File: src/rtl/div_pkg.sv
// Shared definitions for the memory-mapped divider: register offsets,
// STATUS bit positions and the controller state encoding.
package div_pkg;

  localparam logic [4:0] OFF_A      = 5'h00;
  localparam logic [4:0] OFF_B      = 5'h04;
  localparam logic [4:0] OFF_INIT   = 5'h08;
  localparam logic [4:0] OFF_STATUS = 5'h0C;
  localparam logic [4:0] OFF_QUOT   = 5'h10;
  localparam logic [4:0] OFF_REM    = 5'h14;

  localparam int unsigned ST_DONE = 0;
  localparam int unsigned ST_BUSY = 1;
  localparam int unsigned ST_DZ   = 2;

  typedef enum logic [1:0] {
    IDLE = 2'd0,
    RUN  = 2'd1,
    DONE = 2'd2
  } div_state_e;

endpackage

File: src/rtl/div_core.sv
// Restoring divide datapath: one quotient bit per clock, WIDTH iterations
// after start_i. done_o flags the final iteration; quot_o/rem_o are valid then.
module div_core #(
  parameter int WIDTH = 16
) (
  input  logic             clk,
  input  logic             rst_n,
  input  logic             start_i,
  input  logic [WIDTH-1:0] dividend_i,
  input  logic [WIDTH-1:0] divisor_i,
  output logic             done_o,
  output logic [WIDTH-1:0] quot_o,
  output logic [WIDTH-1:0] rem_o
);

  localparam int CW = $clog2(WIDTH + 1);

  logic [CW-1:0]    count_q, count_d;
  logic [WIDTH:0]   prem_q, prem_d;
  logic [WIDTH-1:0] dvd_q, dvd_d;
  logic [WIDTH-1:0] dvs_q, dvs_d;
  logic [WIDTH-1:0] quot_q, quot_d;

  logic [WIDTH:0]   prem_sh;
  logic [WIDTH:0]   prem_nx;
  logic             q_bit;
  logic [WIDTH-1:0] quot_nx;

  // Shift the next dividend bit into the partial remainder, then subtract if it fits.
  always_comb begin
    prem_sh = (prem_q << 1) | (WIDTH + 1)'(dvd_q[WIDTH-1]);
    q_bit   = (prem_sh >= {1'b0, dvs_q});
    prem_nx = q_bit ? (prem_sh - {1'b0, dvs_q}) : prem_sh;
    quot_nx = {quot_q[WIDTH-2:0], q_bit};
  end

  always_comb begin
    count_d = count_q;
    prem_d  = prem_q;
    dvd_d   = dvd_q;
    dvs_d   = dvs_q;
    quot_d  = quot_q;
    if (start_i) begin
      count_d = CW'(WIDTH);
      prem_d  = '0;
      dvd_d   = dividend_i;
      dvs_d   = divisor_i;
      quot_d  = '0;
    end else if (count_q != '0) begin
      count_d = count_q - 1'b1;
      prem_d  = prem_nx;
      dvd_d   = dvd_q << 1;
      quot_d  = quot_nx;
    end
  end

  always_ff @(posedge clk or negedge rst_n) begin
    if (!rst_n) begin
      count_q <= '0;
      prem_q  <= '0;
      dvd_q   <= '0;
      dvs_q   <= '0;
      quot_q  <= '0;
    end else begin
      count_q <= count_d;
      prem_q  <= prem_d;
      dvd_q   <= dvd_d;
      dvs_q   <= dvs_d;
      quot_q  <= quot_d;
    end
  end

  assign done_o = (count_q == CW'(1));
  assign quot_o = quot_nx;
  assign rem_o  = prem_nx[WIDTH-1:0];

endmodule

File: src/rtl/peripheral_div.sv
// Memory-mapped iterative divider: register decode, control FSM, sign fix-up
// and registered read port. Signed mode is built in with PERIPHERAL_DIV_SIGNED_EN.
//
//   state | meaning
//   IDLE  | no operation since reset
//   RUN   | div_core iterating, busy=1, operand and start writes ignored
//   DONE  | result in QUOT/REM, done (and dz) sticky until next start
module peripheral_div
  import div_pkg::*;
#(
  parameter int WIDTH = 16
) (
  input  logic        clk,
  input  logic        resetn,
  input  logic [31:0] d_in,
  input  logic        cs,
  input  logic [4:0]  addr,
  input  logic        rd,
  input  logic        wr,
  output logic [31:0] d_out
);

  div_state_e state_q, state_d;

  logic [WIDTH-1:0] a_q, a_d;
  logic [WIDTH-1:0] b_q, b_d;
  logic [WIDTH-1:0] quot_q, quot_d;
  logic [WIDTH-1:0] rem_q, rem_d;
  logic             done_q, done_d;
  logic             dz_q, dz_d;
  logic [31:0]      d_out_q, d_out_d;

  logic [4:0]       reg_off;
  logic [WIDTH-1:0] wdata;
  logic             wr_en, rd_en, start, core_start, core_done;
  logic [WIDTH-1:0] op_a, op_b, core_quot, core_rem, res_quot, res_rem;
  logic [2:0]       status;
  logic [31:0]      rd_data;

  assign reg_off    = addr & 5'h1C;
  assign wdata      = WIDTH'(d_in);
  assign wr_en      = cs & wr;
  assign rd_en      = cs & rd;
  assign start      = wr_en && (reg_off == OFF_INIT) && d_in[0] && (state_q != RUN);
  assign core_start = start && (b_q != '0);

`ifdef PERIPHERAL_DIV_SIGNED_EN
  logic neg_q_q, neg_q_d, neg_r_q, neg_r_d;
  logic a_neg, b_neg;

  assign a_neg    = d_in[1] & a_q[WIDTH-1];
  assign b_neg    = d_in[1] & b_q[WIDTH-1];
  assign op_a     = a_neg ? -a_q : a_q;
  assign op_b     = b_neg ? -b_q : b_q;
  assign res_quot = neg_q_q ? -core_quot : core_quot;
  assign res_rem  = neg_r_q ? -core_rem : core_rem;

  always_comb begin
    neg_q_d = neg_q_q;
    neg_r_d = neg_r_q;
    if (start) begin
      neg_q_d = a_neg ^ b_neg;
      neg_r_d = a_neg;
    end
  end

  always_ff @(posedge clk or negedge resetn) begin
    if (!resetn) begin
      neg_q_q <= 1'b0;
      neg_r_q <= 1'b0;
    end else begin
      neg_q_q <= neg_q_d;
      neg_r_q <= neg_r_d;
    end
  end
`else
  assign op_a     = a_q;
  assign op_b     = b_q;
  assign res_quot = core_quot;
  assign res_rem  = core_rem;
`endif

  div_core #(.WIDTH(WIDTH)) u_core (
    .clk        (clk),
    .rst_n      (resetn),
    .start_i    (core_start),
    .dividend_i (op_a),
    .divisor_i  (op_b),
    .done_o     (core_done),
    .quot_o     (core_quot),
    .rem_o      (core_rem)
  );

  always_comb begin
    status          = '0;
    status[ST_DONE] = done_q;
    status[ST_BUSY] = (state_q == RUN);
    status[ST_DZ]   = dz_q;
    case (reg_off)
      OFF_STATUS: rd_data = 32'(status);
      OFF_QUOT:   rd_data = 32'(quot_q);
      OFF_REM:    rd_data = 32'(rem_q);
      default:    rd_data = '0;
    endcase
  end

  always_comb begin
    state_d = state_q;
    a_d     = a_q;
    b_d     = b_q;
    quot_d  = quot_q;
    rem_d   = rem_q;
    done_d  = done_q;
    dz_d    = dz_q;
    d_out_d = d_out_q;

    if (rd_en) d_out_d = rd_data;

    if (wr_en && (state_q != RUN)) begin
      if (reg_off == OFF_A) a_d = wdata;
      if (reg_off == OFF_B) b_d = wdata;
    end

    case (state_q)
      IDLE, DONE: begin
        if (start) begin
          done_d = 1'b0;
          dz_d   = 1'b0;
          if (b_q == '0) begin
            state_d = DONE;
            quot_d  = '1;
            rem_d   = a_q;
            done_d  = 1'b1;
            dz_d    = 1'b1;
          end else begin
            state_d = RUN;
          end
        end
      end
      RUN: begin
        if (core_done) begin
          state_d = DONE;
          quot_d  = res_quot;
          rem_d   = res_rem;
          done_d  = 1'b1;
        end
      end
      default: state_d = IDLE;
    endcase
  end

  always_ff @(posedge clk or negedge resetn) begin
    if (!resetn) begin
      state_q <= IDLE;
      a_q     <= '0;
      b_q     <= '0;
      quot_q  <= '0;
      rem_q   <= '0;
      done_q  <= 1'b0;
      dz_q    <= 1'b0;
      d_out_q <= '0;
    end else begin
      state_q <= state_d;
      a_q     <= a_d;
      b_q     <= b_d;
      quot_q  <= quot_d;
      rem_q   <= rem_d;
      done_q  <= done_d;
      dz_q    <= dz_d;
      d_out_q <= d_out_d;
    end
  end

  assign d_out = d_out_q;

endmodule

File: config.mk
export PLATFORM = asap7
export DESIGN_NAME = peripheral_div
export DESIGN_NICKNAME = d
export VERILOG_FILES = /design/src/rtl/div_pkg.sv /design/src/rtl/div_core.sv /design/src/rtl/peripheral_div.sv
export SDC_FILE = /design/constraint.sdc
export NUM_CORES = 1
export LEC_CHECK = 0
export ABC_AREA = 1
export BUFFER_PORTS_ARGS = -buffer_cell BUFx2_ASAP7_75t_R
export CORE_UTILIZATION = 38
export CORNER = BC
export CTS_CLUSTER_SIZE = 40
export DETAILED_ROUTE_END_ITERATION = 8
export PLACE_DENSITY = 0.56
export REMOVE_ABC_BUFFERS = 1
export SYNTH_ARGS = -nofsm -noshare
export SYNTH_HDL_FRONTEND = slang
export SYNTH_HIERARCHICAL = 1
export SYNTH_MINIMUM_KEEP_SIZE = 0
export SYNTH_SLANG_ARGS = --single-unit
export TNS_END_PERCENT = 30
File: constraint.sdc
# times in ps, capacitances in fF
create_clock -name clk -period 390 [get_ports clk]
set_clock_uncertainty 20 [all_clocks]
set_input_delay 58.5 -clock clk [delete_from_list [all_inputs] [get_ports clk]]
set_output_delay 58.5 -clock clk [all_outputs]
set_load 3 [all_outputs]
File: asap7_excerpts/config.mk
# From asap7/config.mk (excerpt)
# The design's config.mk overrides what is set with ?=.
export DONT_USE_CELLS          = *x1p*_ASAP7* *xp*_ASAP7*
export DONT_USE_CELLS          += SDF* ICG*
export PLACE_DENSITY ?= 0.60
export MIN_ROUTING_LAYER       ?= M2
export MIN_CLK_ROUTING_LAYER   ?= M4
export MAX_ROUTING_LAYER       ?= M7
File: asap7_excerpts/tech.lef
# From asap7/lef/asap7_tech_1x_201209.lef (excerpt)
LAYER M2
  TYPE ROUTING ;
  DIRECTION HORIZONTAL ;
  WIDTH 0.018 ;
  PITCH 0.045 0.036 ;
END M2
LAYER M3
  TYPE ROUTING ;
  DIRECTION VERTICAL ;
  PITCH 0.036 ;
  WIDTH 0.018 ;
END M3
LAYER M4
  TYPE ROUTING ;
  DIRECTION HORIZONTAL ;
  PITCH 0.048 ;
  WIDTH 0.024 ;
END M4
LAYER M5
  TYPE ROUTING ;
  DIRECTION VERTICAL ;
  PITCH 0.048 ;
  WIDTH 0.024 ;
END M5
LAYER M6
  TYPE ROUTING ;
  DIRECTION HORIZONTAL ;
  PITCH 0.064 ;
  WIDTH 0.032 ;
END M6
LAYER M7
  TYPE ROUTING ;
  DIRECTION VERTICAL ;
  PITCH 0.064 ;
  WIDTH 0.032 ;
  TYPE ROUTING ;
  DIRECTION VERTICAL ;
END M7
# From asap7/lef/asap7sc7p5t_28_R_1x_220121a.lef (excerpt)
SITE asap7sc7p5t
  CLASS CORE ;
  SIZE 0.054 BY 0.270 ;
END asap7sc7p5t
File: asap7_excerpts/setRC.tcl
# From asap7/setRC.tcl (excerpt)
# kohm/um and fF/um, for estimates until the routed wires are extracted.
set_layer_rc -layer M2 -resistance 4.62311E-02 -capacitance 1.84542E-01
set_layer_rc -layer M3 -resistance 3.63251E-02 -capacitance 1.53955E-01
set_layer_rc -layer M4 -resistance 2.03083E-02 -capacitance 1.89434E-01
set_layer_rc -layer M5 -resistance 1.93005E-02 -capacitance 1.71593E-01
set_layer_rc -layer M6 -resistance 1.18619E-02 -capacitance 1.76146E-01
set_layer_rc -layer M7 -resistance 1.25311E-02 -capacitance 1.47030E-01
set_wire_rc -signal -resistance 3.23151E-02 -capacitance 1.73323E-01
set_wire_rc -clock -resistance 5.13971E-02 -capacitance 1.44549E-01
File: asap7_excerpts/cells.lib
/* Excerpt of the cell library that the flow read, with its values unchanged. Cells: for some kinds
   of gate, the type with the most total area after synthesis (run 1). It also covers part of the
   worst setup path after synthesis (run 1). Delay tables are given for some arcs of that path.
   Units and nominal conditions, the same in each file, are given once. Other cells, attributes and
   tables are omitted. */
/* asap7/lib/NLDM/asap7sc7p5t_AO_RVT_FF_nldm_211120.lib.gz */
library (asap7sc7p5t_AO_RVT_FF_nldm_211120) {
  delay_model : table_lookup;
  capacitive_load_unit (1,ff);
  leakage_power_unit : "1pW";
  time_unit : "1ps";
  voltage_unit : "1V";
  nom_temperature : 0;
  nom_voltage : 0.77;
  operating_conditions (PVT_0P77V_0C) {
    process : 1;
    temperature : 0;
    voltage : 0.77;
  }
  lu_table_template (delay_template_7x7_x1) {
    variable_1 : input_net_transition;
    variable_2 : total_output_net_capacitance;
  }
  cell (AO21x1_ASAP7_75t_R) {
    area : 0.08748;
    pin (Y) {
      direction : output;
      function : "(A1 * A2) + (B)";
      timing () {
        related_pin : "A1";
        timing_sense : positive_unate;
        timing_type : combinational;
        cell_rise (delay_template_7x7_x1) {
          index_1 ("5, 10, 20, 40, 80, 160, 320");
          index_2 ("0.72, 1.44, 2.88, 5.76, 11.52, 23.04, 46.08");
          values ( \
            "12.3055, 14.5756, 18.6417, 26.3407, 41.4758, 71.6442, 131.91", \
            "13.1817, 15.4555, 19.5162, 27.1924, 42.3259, 72.4991, 132.773", \
            "14.6324, 16.9478, 21.0517, 28.7675, 43.9163, 74.0792, 134.357", \
            "16.6418, 18.9863, 23.1403, 30.9362, 46.1613, 76.3499, 136.627", \
            "19.4189, 21.8306, 26.0481, 33.8641, 49.1102, 79.3977, 139.703", \
            "22.4473, 25.0522, 29.416, 37.2563, 52.5083, 82.8766, 143.398", \
            "24.9463, 27.905, 32.6417, 40.7703, 56.2426, 86.6612, 147.136" \
          );
        }
      }
    }
    pin (A1) {
      direction : input;
      capacitance : 0.620008;
    }
    pin (A2) {
      direction : input;
      capacitance : 0.634173;
    }
    pin (B) {
      direction : input;
      capacitance : 0.634463;
    }
  }
}
/* asap7/lib/NLDM/asap7sc7p5t_INVBUF_RVT_FF_nldm_220122.lib.gz */
library (asap7sc7p5t_INVBUF_RVT_FF_nldm_211120) {
  cell (INVx1_ASAP7_75t_R) {
    area : 0.04374;
    leakage_power () {
      value : 32.6162;
    }
    pin (Y) {
      direction : output;
      function : "!A";
    }
    pin (A) {
      direction : input;
      capacitance : 0.683716;
    }
  }
}
/* asap7/lib/NLDM/asap7sc7p5t_OA_RVT_FF_nldm_211120.lib.gz */
library (asap7sc7p5t_OA_RVT_FF_nldm_211120) {
  cell (OAI21x1_ASAP7_75t_R) {
    area : 0.11664;
    leakage_power () {
      value : 91.5746;
    }
    pin (Y) {
      direction : output;
      function : "(!A1 * !A2) + (!B)";
    }
    pin (A1) {
      direction : input;
      capacitance : 1.23921;
    }
    pin (A2) {
      direction : input;
      capacitance : 1.07892;
    }
    pin (B) {
      direction : input;
      capacitance : 1.37889;
    }
  }
}
/* asap7/lib/NLDM/asap7sc7p5t_SIMPLE_RVT_FF_nldm_211120.lib.gz */
library (asap7sc7p5t_SIMPLE_RVT_FF_nldm_250407) {
  lu_table_template (delay_template_7x7) {
    variable_1 : input_net_transition;
    variable_2 : total_output_net_capacitance;
  }
  cell (NAND2x1_ASAP7_75t_R) {
    area : 0.08748;
    cell_leakage_power : 73.0228;
    leakage_power () {
      value : 73.0228;
    }
    pin (Y) {
      direction : output;
      function : "(!A) + (!B)";
    }
    pin (A) {
      direction : input;
      capacitance : 1.07898;
    }
    pin (B) {
      direction : input;
      capacitance : 1.08055;
    }
  }
  cell (NOR2x2_ASAP7_75t_R) {
    area : 0.1458;
    pin (Y) {
      direction : output;
      function : "(!A * !B)";
      timing () {
        related_pin : "A";
        timing_sense : negative_unate;
        timing_type : combinational;
        cell_fall (delay_template_7x7) {
          index_1 ("5, 10, 20, 40, 80, 160, 320");
          index_2 ("1.44, 2.88, 5.76, 11.52, 23.04, 46.08, 92.16");
          values ( \
            "6.93264, 8.73211, 12.1946, 18.9811, 32.4361, 59.2911, 112.931", \
            "8.44666, 10.2645, 13.7471, 20.5541, 34.041, 60.8854, 114.546", \
            "10.7156, 13.02, 16.8879, 23.7455, 37.2477, 64.1424, 117.774", \
            "13.7775, 16.8085, 21.8272, 29.9906, 43.7167, 70.5953, 124.258", \
            "17.9366, 21.8517, 28.4557, 39.1611, 55.9979, 83.5882, 137.283", \
            "23.6692, 28.6913, 37.2894, 51.4539, 73.5418, 107.884, 163.325", \
            "31.7071, 38.2692, 49.5177, 67.7089, 96.9505, 142.348, 211.687" \
          );
        }
      }
    }
    pin (A) {
      direction : input;
      capacitance : 2.10831;
    }
    pin (B) {
      direction : input;
      capacitance : 2.22658;
    }
  }
}
/* asap7/lib/NLDM/asap7sc7p5t_SEQ_RVT_FF_nldm_220123.lib */
library (asap7sc7p5t_SEQ_RVT_FF_nldm_220123) {
  cell (DFFASRHQNx1_ASAP7_75t_R) {
    area : 0.37908;
    leakage_power () {
      value : 190.671;
    }
    pin (QN) {
      direction : output;
      function : "IQN";
    }
    pin (CLK) {
      direction : input;
      capacitance : 0.503152;
    }
    pin (D) {
      direction : input;
      capacitance : 0.623429;
    }
    pin (RESETN) {
      direction : input;
      capacitance : 0.802909;
    }
    pin (SETN) {
      direction : input;
      capacitance : 1.16446;
    }
    ff (IQN,IQNN) {
      clear : "!SETN";
      clocked_on : "CLK";
      next_state : "!D";
      preset : "!RESETN";
    }
  }
}
## The excerpt's cells in the synthesized netlist (run 1)

Cells by type:

| library cell | count | area (um2) |
|---|---|---|
| DFFASRHQNx1 | 152 | 57.620 |
| OAI21x1 | 124 | 14.463 |
| NAND2x1 | 112 | 9.798 |
| INVx1 | 204 | 8.923 |
| AO21x1 | 59 | 5.161 |
| NOR2x2 | 8 | 1.166 |
| types not in the excerpt (27) | 429 | 49.732 |
| total | 1088 | 146.864 |

## Cell delays on the worst setup path before layout (run 1)

Ideal clock, no wire load.

- Path kind: reg2reg
- Clock arrival at the launching flip-flop: 0.0 ps

Arc by arc:

| library cell | arc | edge in and out | input transition (ps) | fanout | output load (fF) | arc delay (ps) | arrival at the output (ps) |
|---|---|---|---|---|---|---|---|
| DFFASRHQNx1 | CLK -> QN | rise -> fall | 0.0 | 5 | 4.90 | 52.0 | 52.0 |
| XOR2x2 | A -> Y | fall -> rise | 36.4 | 2 | 2.13 | 32.0 | 83.9 |
| NOR2x1 | A -> Y | rise -> fall | 11.4 | 3 | 4.36 | 17.7 | 101.6 |
| NAND2x2 | B -> Y | fall -> rise | 26.1 | 3 | 3.96 | 16.1 | 117.7 |
| NOR2x2 | A -> Y | rise -> fall | 19.9 | 3 | 4.15 | 14.7 | 132.4 |
| NAND2x2 | B -> Y | fall -> rise | 17.1 | 1 | 2.23 | 11.0 | 143.3 |
| NOR2x2 | B -> Y | rise -> fall | 17.3 | 5 | 7.50 | 17.0 | 160.4 |
| INVx2 | A -> Y | fall -> rise | 24.2 | 1 | 2.10 | 10.3 | 170.6 |
| NAND2x2 | A -> Y | rise -> fall | 12.3 | 3 | 5.01 | 10.7 | 181.4 |
| BUFx12f | A -> Y | fall -> fall | 16.9 | 10 | 18.01 | 19.4 | 200.8 |
| NAND2x2 | B -> Y | fall -> rise | 12.8 | 1 | 1.38 | 8.4 | 209.2 |
| OAI21x1 | B -> Y | rise -> fall | 10.0 | 2 | 1.76 | 10.0 | 219.2 |
| INVx1 | A -> Y | fall -> rise | 15.3 | 1 | 0.62 | 7.4 | 226.6 |
| AO21x1 | A1 -> Y | rise -> rise | 8.4 | 1 | 1.33 | 14.8 | 241.4 |
| NAND3x1 | C -> Y | rise -> fall | 11.7 | 1 | 2.22 | 10.9 | 252.3 |
| NAND2x2 | B -> Y | fall -> rise | 16.9 | 1 | 0.62 | 8.0 | 260.4 |

- Arrival: 260.4 ps
- Data required time: 355.0 ps
- Slack: 94.7 ps

==> results.yml, run 1 <==
run_status:
  status: "complete, no violations"
clocking:
  htreeDepth: 4
  root_buffer: "BUFx4"
  cts_tree: "done"
  cts.repair.resized: 0
  worstSkewPairLatency_ps: 65
  cts_made_buffers: 17
  cts.clk_slew.worst_paths_ps: 13
  clock_sinks: 152
  clk_path_buf_depth: 2
pwr:
  leakagePower_nw: 79.4
  vdd_drop_max_mv: 5.26
  power_density_nw_per_um2: 23700
  power_mw: 3.91
finish:
  drive_gt1_share_pct: 21.0
  final_area_um2: 165
  final_common_cell: "INVx1"
  nets: 1333
  final_cell_mix: "INVx1 (204), DFFASRHQNx1 (152), TIEHIx1 (152)"
  antenna_cells: 0
  syn_to_final_growth_pct: 12.2
  fillers: 1955
worst_setup_path:
  crit_family: "simple AND/OR/NAND/NOR gates"
  crit_slowest_cell: "DFFASRHQNx1"
  cp.buffers_inverters: 3
  path_cells: "XOR2x2, NOR2x1, NAND2x2, NOR2x2, NAND2x2, NOR2x2, INVx2, NAND2x2, BUFx3, NAND2x1, OAI21x1, INVx1, AO21x1, NAND3x1, NAND2x2"
  crit_fanout: 9
  critPathKind: "register to register"
  critPathMaxStageDelay_ps: 58
  startpoint_type: "register"
  cp.arrival_ps: 366
  cp-end-kind: "register"
  crit_path_frequent_cell: "NAND2x2"
  required_ps: 419
floorplanning:
  rows: 72
  core_um2: 381
  die_w_um: 21.7
  boundaryPins: 74
  initial_core_util_pct: 38.5
  die_y_um: 21.7
  die_area_um2: 469
hold_path:
  hp-class: "primary input to register"
global_route:
  grt.total_usage_pct: 7.67
  grt_pass1_wl_um: 4440
  globalRouteOverflowTotal: 0
  grt_max_degree: 56
  grt_pass1_vias: 8342
detailed_routing:
  m2_length_um: 1260
  wl_um: 2840
  antenna_left: 0
  drtPass1Iterations: 4
  vias: 9222
  routed-wl-m4_um: 164
  drt_iter0_drc: 103
  dr_wl_m3_um: 1360
  avgViaCountPerCell: 6.37
  drc: 0
  wire_per_inst_um: 1.96
synth:
  yosysWarnings: 33
  yosys.area.top_type: "DFFASRHQNx1"
  syn_area_per_cell_um2: 0.135
  synthArstFlopShare_pct: 100
  synthCells: 1088
  synth.area.top_cells: "DFFASRHQNx1 (39%), OAI21x1 (9.8%), NAND2x1 (6.7%)"
  synth_top_area_share_pct: 39.2
  synth.distinct_cells: 33
  synthFlopType: "DFFASRHQNx1"
  ys_ff_latch: 152
  ys_seq_area_share_pct: 39.2
  netlist_area_um2: 147
timing:
  fin_crit_sh_pct: 86.4
  fin_crit_ps: 337
  final_hold_viol_count: 0
  slew_headroom_pct: 54.2
  setup_violations: 0
  holdWs_ps: 2.63
  slew_violations: 0
  rsz0062_at_grt: "no"
  tightest_slew_ps: 147
  fin_tns_setup_ps: 0
  clock.fmax_ghz: 2.97
place:
  dp_hpwl_um: 2060
  post_dp_cell_area_um2: 157
  gp_congestion: 0.550
  port_buffers: 39
flow_run:
  maxCapViolCount: 0
[timing repair]
action                                  4_1_cts  5_1_grt
hold endpoints to repair                     65        2
setup buffers                                 0        0
endpoints found under the setup margin        0        0
hold buffers                                 24        2
[synthesized netlist by cell type, types with 4 or more instances]
master and instances:
INVx1 204, OA211x2 4, NAND2x1 112, AO221x1 8
AO21x1 59, NAND2x2 41, NOR3x1 4, OR2x2 16
OAI21x1 124, BUFx12f 4, AOI21x1 35, BUFx2 50
AND2x2 24, AO22x1 27, BUFx6f 10, DFFASRHQNx1 152
AND3x1 7, XOR2x2 25, NOR2x2 8, NAND3x1 33
BUFx3 8, BUFx4f 4, XNOR2x2 12, NOR2x1 91
OA22x2 15
[cell families after synthesis]
logic type               synth area share [%]
buffers and inverters                    11.2
XOR/XNOR                                 4.16
flip-flops                               39.2
adder cells (fa/ha/maj)                 0.139
other                                  0.0893
AO/OA/AOI/OAI                            21.2
AND/OR/NAND/NOR                          24.0
[worst paths after layout]
path	start	endpoint	slack [ps]	cells after the start
worst min register to register	done_q$_DFFE_PN0P_	done_q$_DFFE_PN0P_	19	1
worst max-delay path	u_core/dvs_q[14]$_DFFE_PN0P_	rem_q[1]$_DFFE_PN0P_	53	15
worst min-delay path	d_in[4]	b_q[4]$_DFFE_PN0P_	3	4
max in group asynchronous	resetn	u_core/count_q[3]$_DFFE_PN0P_	288	4
min in group asynchronous	resetn	u_core/prem_q[9]$_DFFE_PN0P_	11	4
worst max register to register	u_core/dvs_q[14]$_DFFE_PN0P_	rem_q[1]$_DFFE_PN0P_	53	15
[area by class of cell]
class | count | area, um^2 | share of cell area, %
clock buffers | 23 | 4.65 | 2.82
clock inverters | 9 | 1.52 | 0.920
inverters | 207 | 9.11 | 5.53
multi-input cells | 650 | 72.7 | 44.1
flip-flops and latches | 152 | 57.6 | 35.0
well taps | 144 | 4.20 | 2.55
tie cells | 168 | 7.35 | 4.46
repair buffers | 94 | 7.70 | 4.67
[power by group]
part / total, mW / switching [mW] / internal [mW]
Sequential: 0.993 / 0.165 / 0.828
Clock: 0.607 / 0.257 / 0.351
Combinational: 2.31 / 1.39 / 0.920
Total: 3.91 / 1.81 / 2.10
[routing by layer]
metal | GRT usage, % | share of wire, % | vias up
M1 | - | - | 3609
M2 | 19.4 | 44 | 5245
M3 | 14.7 | 48 | 320
M4 | 1.88 | 5.8 | 48
M5 | 1.57 | 1.8 | 0
M6 | 0 | 0 | 0
M7 | 0 | 0 | -
[registers in the layout, indices dropped and copies added, names as in the netlist]
register,flops
a_q,16
b_q,16
d_out,16
done_q,1
dz_q,1
quot_q,16
rem_q,16
state_q,2
u_core/count_q,5
u_core/dvd_q,16
u_core/dvs_q,16
u_core/prem_q,16
u_core/quot_q,15
[stage by stage]
step                      setup WS [ps]  std cells  utilization, %
after floorplan                   -38.3       1177               -
after global placement             56.7       1389            41.1
after detailed placement           56.3       1389            41.1
after CTS                          51.6       1445            43.2
after global routing               39.4       1447            43.3
final                              52.9       1447            43.3
[tightest hold or removal path, stage by stage]
cell and delay, ps:
BUFx2 11, BUFx2 12, INVx1 10, OAI21x1 7
Note: power is estimated with default switching activity, not from simulation.
==> run 2, diff against run 1 <==
Settings changed: CTS_BUF_LIST set to BUFx2_ASAP7_75t_R BUFx4_ASAP7_75t_R BUFx8_ASAP7_75t_R.
==> results.yml, run 2 (same netlist as run 1, synthesis figures left out) <==
run_status:
  status: "complete, no violations"
timing:
  slew_headroom_pct: 53.4
  rsz0062_at_grt: "no"
  clock.fmax_ghz: 2.97
  fin_crit_sh_pct: 86.4
  tightest_slew_ps: 149
  fin_tns_setup_ps: 0
  setup_violations: 0
  finalWorstSetupSlack_ps: 53.0
  final_hold_viol_count: 0
  fin_crit_ps: 337
  slew_violations: 0
clocking:
  htreeDepth: 4
  cts.clk_slew.worst_paths_ps: 15
  cts_setup_buffers: 0
  root_buffer: "BUFx4"
  cts_tree: "done"
  clk_path_buf_depth: 2
  clock_sinks: 152
  hold_buffers: 19
  cts.repair.resized: 0
  worstSkewPairLatency_ps: 61
  cts_made_buffers: 17
finish:
  syn_to_final_growth_pct: 11.1
  nets: 1326
  final_common_cell: "INVx1"
  drive_gt1_share_pct: 20.6
  finalNonFillerCells: 1440
  fillers: 1971
  antenna_cells: 0
  final_cell_mix: "INVx1 (204), DFFASRHQNx1 (152), TIEHIx1 (152)"
pwr:
  switching_share_pct: 47.6
  pwr-share-comb_pct: 61.0
  cellInternalPower_mw: 1.98
  leakagePower_nw: 77.6
  netSwitchingPower_mw: 1.80
  clkPwrFrac_pct: 12.7
  power_density_nw_per_um2: 23200
  vdd_drop_max_mv: 5.07
  p_seq_share_pct: 26.2
global_route:
  globalRouteOverflowTotal: 0
  grt_max_degree: 56
  grt_pass1_vias: 8291
  grt.total_usage_pct: 7.65
  grt_pass1_wl_um: 4430
detailed_routing:
  drc: 0
  vias: 9249
  wl_um: 2830
  avgViaCountPerCell: 6.42
  antenna_left: 0
  drt_iter0_drc: 111
  wire_per_inst_um: 1.97
  drtPass1Iterations: 4
place:
  dp_cells: 1389
  gp_congestion: 0.550
  port_buffers: 39
  pre_cts_slack_ps: 56.3
  dp_hpwl_um: 2060
worst_setup_path:
  critPathKind: "register to register"
  critPathMaxStageDelay_ps: 58
  required_ps: 416
  crit_path_frequent_cell: "NAND2x2"
  cp-end-kind: "register"
  crit_slowest_cell: "DFFASRHQNx1"
  startpoint_type: "register"
  cp.arrival_ps: 363
  crit_fanout: 9
  path_cells: "XOR2x2, NOR2x1, NAND2x2, NOR2x2, NAND2x2, NOR2x2, INVx2, NAND2x2, BUFx3, NAND2x1, OAI21x1, INVx1, AO21x1, NAND3x1, NAND2x2"
floorplanning:
  die_y_um: 21.7
  core_um2: 381
  die_w_um: 21.7
  initial_core_util_pct: 38.5
  boundaryPins: 74
  die_area_um2: 469
  rows: 72
flow_run:
  maxCapViolCount: 0
hold_path:
  hp-class: "primary input to register"
==> run 2: metrics by stage <==
stage                     util, %  area (um^2)  hold slack, ps  power (mW)
after floorplan                 -          147            17.2        3.00
after global placement       41.1          157            18.4        3.31
after detailed placement     41.1          157            18.9        3.32
after CTS                    42.8          163            1.68        3.81
after global routing         42.8          163           0.880        3.94
final                        42.8          163            4.34        3.78
==> run 2: power groups by stage <==
stage,Sequential (mW),Clock [mW],Combinational (mW)
2_1_floorplan,1.01,0,1.99
3_3_place_gp,1.00,0,2.31
3_5_place_dp,1.00,0,2.32
4_1_cts,0.993,0.489,2.33
5_1_grt,1.01,0.507,2.43
6_report,0.992,0.482,2.31
==> run 2: layout make-up <==
type	count	area, um^2	share of cell area, %
Sequential cell	152	57.6	35.3
Tie cell	168	7.35	4.50
Timing Repair Buffer	87	7.19	4.41
Clock inverter	13	1.75	1.07
Multi-Input combinational cell	650	72.7	44.5
Tap cell	144	4.20	2.57
Clock buffer	19	3.25	1.99
Inverter	207	9.11	5.59
==> run 2: critical path, delay by kind of cell (launching register included) <==
kind / cells / cell delay [ps]
AO/OA/AOI/OAI: 2 / 27
buffers and inverters: 3 / 46
XOR/XNOR: 1 / 33
flip-flops: 1 / 58
AND/OR/NAND/NOR: 9 / 131
==> run 2: layer usage <==
layer,share of wire (%),global-route usage [%],wire length (um),up-vias
M2,44,19.4,1260,5266
M3,48,14.6,1360,349
M1,-,-,-,3595
M6,0,0,0,0
M5,1.7,1.52,48,0
M7,0,0,0,-
M4,5.9,1.87,166,39
==> run 2: worst paths after layout <==
path	from	endpoint	slack, ps	depth (start not counted)
worst max-delay path	u_core/dvs_q[14]$_DFFE_PN0P_	rem_q[1]$_DFFE_PN0P_	53	15
worst min-delay path	d_in[9]	a_q[9]$_DFFE_PN0P_	4	4
worst max register to register	u_core/dvs_q[14]$_DFFE_PN0P_	rem_q[1]$_DFFE_PN0P_	53	15
worst min register to register	done_q$_DFFE_PN0P_	done_q$_DFFE_PN0P_	19	1
max in group asynchronous	resetn	d_out[10]$_DFFE_PN0P_	267	4
min in group asynchronous	resetn	u_core/dvd_q[11]$_DFFE_PN0P_	6	3
==> run 3, diff against run 2 <==
Settings changed: ABC_AREA 1 to not set, PLACE_DENSITY 0.56 to 0.58.
==> results.yml, run 3 <==
finish:
  nets: 1150
  antenna_cells: 0
  fillers: 1732
  syn_to_final_growth_pct: 13.0
  final_cell_mix: "DFFASRHQNx1 (152), TIEHIx1 (152), INVx1 (126)"
  multi_input_area_um2: 58.0
  final_util_pct: 43.5
  seq_area_um2: 57.6
  drive_gt1_share_pct: 25.9
synth:
  synthArstFlopShare_pct: 100
  yosys.area.top_type: "DFFASRHQNx1"
  syn_area_per_cell_um2: 0.140
  synthCells: 909
  netlist_area_um2: 127
  ys_seq_area_share_pct: 45.3
  synth_comb_area_leader: "compound AO/OA/AOI/OAI gates"
  synth_compound_area_share_pct: 22.1
  synth_fa_ha_area_share_pct: 0.161
  yosys.area_share.simple_pct: 19.2
  synth-xor-area-share_pct: 4.21
  ys_ff_latch: 152
  synth.distinct_cells: 43
  synth.area.top_cells: "DFFASRHQNx1 (45%), AO21x1 (6.9%), OA211x2 (4.8%)"
  synthFlopType: "DFFASRHQNx1"
  synth_most_common_cell: "DFFASRHQNx1"
  synth_top_area_share_pct: 45.3
  synth_commonest_cells: "DFFASRHQNx1 (152), INVx1 (126), AO21x1 (100)"
  yosysWarnings: 33
detailed_routing:
  dr_wl_m3_um: 1260
  drc: 0
  routed-wl-m4_um: 180
  m2_length_um: 1130
  wire_per_inst_um: 2.09
  avgViaCountPerCell: 6.95
  vias: 8711
  drtPass1Iterations: 4
  drt_iter0_drc: 229
  antenna_left: 0
  wl_um: 2630
global_route:
  grt.total_usage_pct: 7.83
  grt_pass1_wl_um: 4090
  grt_max_degree: 80
  globalRouteOverflowTotal: 0
  grt_pass1_vias: 7844
clocking:
  clock_sinks: 152
  cts_made_buffers: 17
  cts_tree: "done"
  worstSkewPairLatency_ps: 65
  htreeDepth: 4
  cts.clk_slew.worst_paths_ps: 16
  cts.repair.resized: 0
  root_buffer: "BUFx4"
  clk_path_buf_depth: 2
floorplanning:
  boundaryPins: 74
  initial_core_util_pct: 38.5
  die_area_um2: 412
  die_w_um: 20.3
  die_y_um: 20.3
  rows: 67
  core_um2: 330
hold_path:
  hp-class: "primary input to asynchronous set/reset pin"
pwr:
  power_mw: 3.27
  vdd_drop_max_mv: 5.71
  leakagePower_nw: 71.9
  power_density_nw_per_um2: 22800
timing:
  clock.fmax_ghz: 2.67
  setup_violations: 0
  fin_crit_sh_pct: 96.1
  fin_crit_ps: 375
  slew_violations: 0
  rsz0062_at_grt: "no"
  tightest_slew_ps: 179
  slew_headroom_pct: 44.1
  final_hold_viol_count: 0
worst_setup_path:
  required_ps: 417
  cp.arrival_ps: 402
  cp-end-kind: "register"
  r2r-end: "rem_q[4]$_DFFE_PN0P_"
  r2r_start: "u_core/dvs_q[5]$_DFFE_PN0P_"
  reg2reg_depth: 12
  crit_fanout: 24
  reg2reg_slack_ps: 15
  startpoint_type: "register"
  critPathKind: "register to register"
run_status:
  status: "complete, no violations"
place:
  dp_hpwl_um: 1820
  port_buffers: 39
  gp_congestion: 0.555
flow_run:
  maxCapViolCount: 0
-- run 3: changes by cell type in the layout (fill, tap and decap cells not counted), sizes merged, moves of 41 or more --
cell | before | now
OA211 | 4 | 52
AO21 | 59 | 100
INV | 217 | 141
NOR2 | 99 | 47
NAND2 | 153 | 65
OAI21 | 124 | 1
-- run 3: power by group --
group | internal (mW) | switching, mW | total (mW) | leakage (nW)
logic | 0.892 | 0.812 | 1.70 | 49.9
clock network | 0.239 | 0.249 | 0.488 | 3.71
registers | 0.878 | 0.204 | 1.08 | 18.3
total | 2.01 | 1.27 | 3.27 | 71.9
-- run 3: worst max-delay path by stage --
stage | slack [ps] | to | depth (start not counted) | start
floorplan | -105 | u_core/prem_q[10]$_DFFE_PN0P_ | 7 | state_q[1]$_DFFE_PN0P_
global placement | 30 | rem_q[3]$_DFFE_PN0P_ | 12 | u_core/dvs_q[5]$_DFFE_PN0P_
detailed placement | 27 | rem_q[3]$_DFFE_PN0P_ | 12 | u_core/dvs_q[5]$_DFFE_PN0P_
CTS | 22 | rem_q[3]$_DFFE_PN0P_ | 12 | u_core/dvs_q[5]$_DFFE_PN0P_
global route | 3 | rem_q[3]$_DFFE_PN0P_ | 12 | u_core/dvs_q[5]$_DFFE_PN0P_
finish | 15 | rem_q[4]$_DFFE_PN0P_ | 12 | u_core/dvs_q[5]$_DFFE_PN0P_
-- run 3: layer usage --
metal  GRT usage (%)  up-vias  part of all wire (%)
M1                 -     3275                     -
M5              1.73        0                   1.9
M2              19.6     4987                    43
M3              15.0      396                    48
M6                 0        0                     0
M4              1.97       53                   6.9
M7                 0        -                     0
-- run 3: final cells by class --
cell class                 instances  area share [%]
multi-input combinational        555            40.4
sequential                       152            40.1
tie                              168            5.12
timing repair buffer              84            4.60
inverter                         129            3.97
tap                              134            2.72
clock buffer                      20            2.31
clock inverter                    12           0.772
-- run 3: logic make-up after synthesis --
family / Yosys count
compound gates: 256
xor+xnor: 33
fa+ha+maj: 1
buf+inv: 199
flops: 152
other cells: 3
simple gates: 265
-- run 3: metrics by stage --
stage | setup TNS [ps] | hold WS (ps) | worst slack, ps | instance area [um^2] | instances
3_3_place_gp | 0 | 18.2 | 29.9 | 137 | 1197
6_report | 0 | 2.84 | 15.1 | 144 | 1254
3_5_place_dp | 0 | 18.7 | 27.2 | 137 | 1197
5_1_grt | 0 | 0.790 | 2.87 | 144 | 1254
2_1_floorplan | -4536 | 17.2 | -105 | 129 | 1004
4_1_cts | 0 | 0.0180 | 21.5 | 143 | 1246
-- run 3: repair_timing --
action | in CTS | in global routing
hold buffers | 17 | 8
setup buffers | 0 | 0
hold endpoints to repair | 45 | 15
-- run 3: worst max-delay path: stages, from the launching register on --
cell and delay (ps):
DFFASRHQNx1 62, XNOR2x1 23, AND2x2 16, AO32x1 26, OA211x2 36, AOI211x1 15
OR2x2 30, INVx3 26, NAND2x1 23, XNOR2x2 25, AND3x1 18, AO21x1 12
OA21x2 15
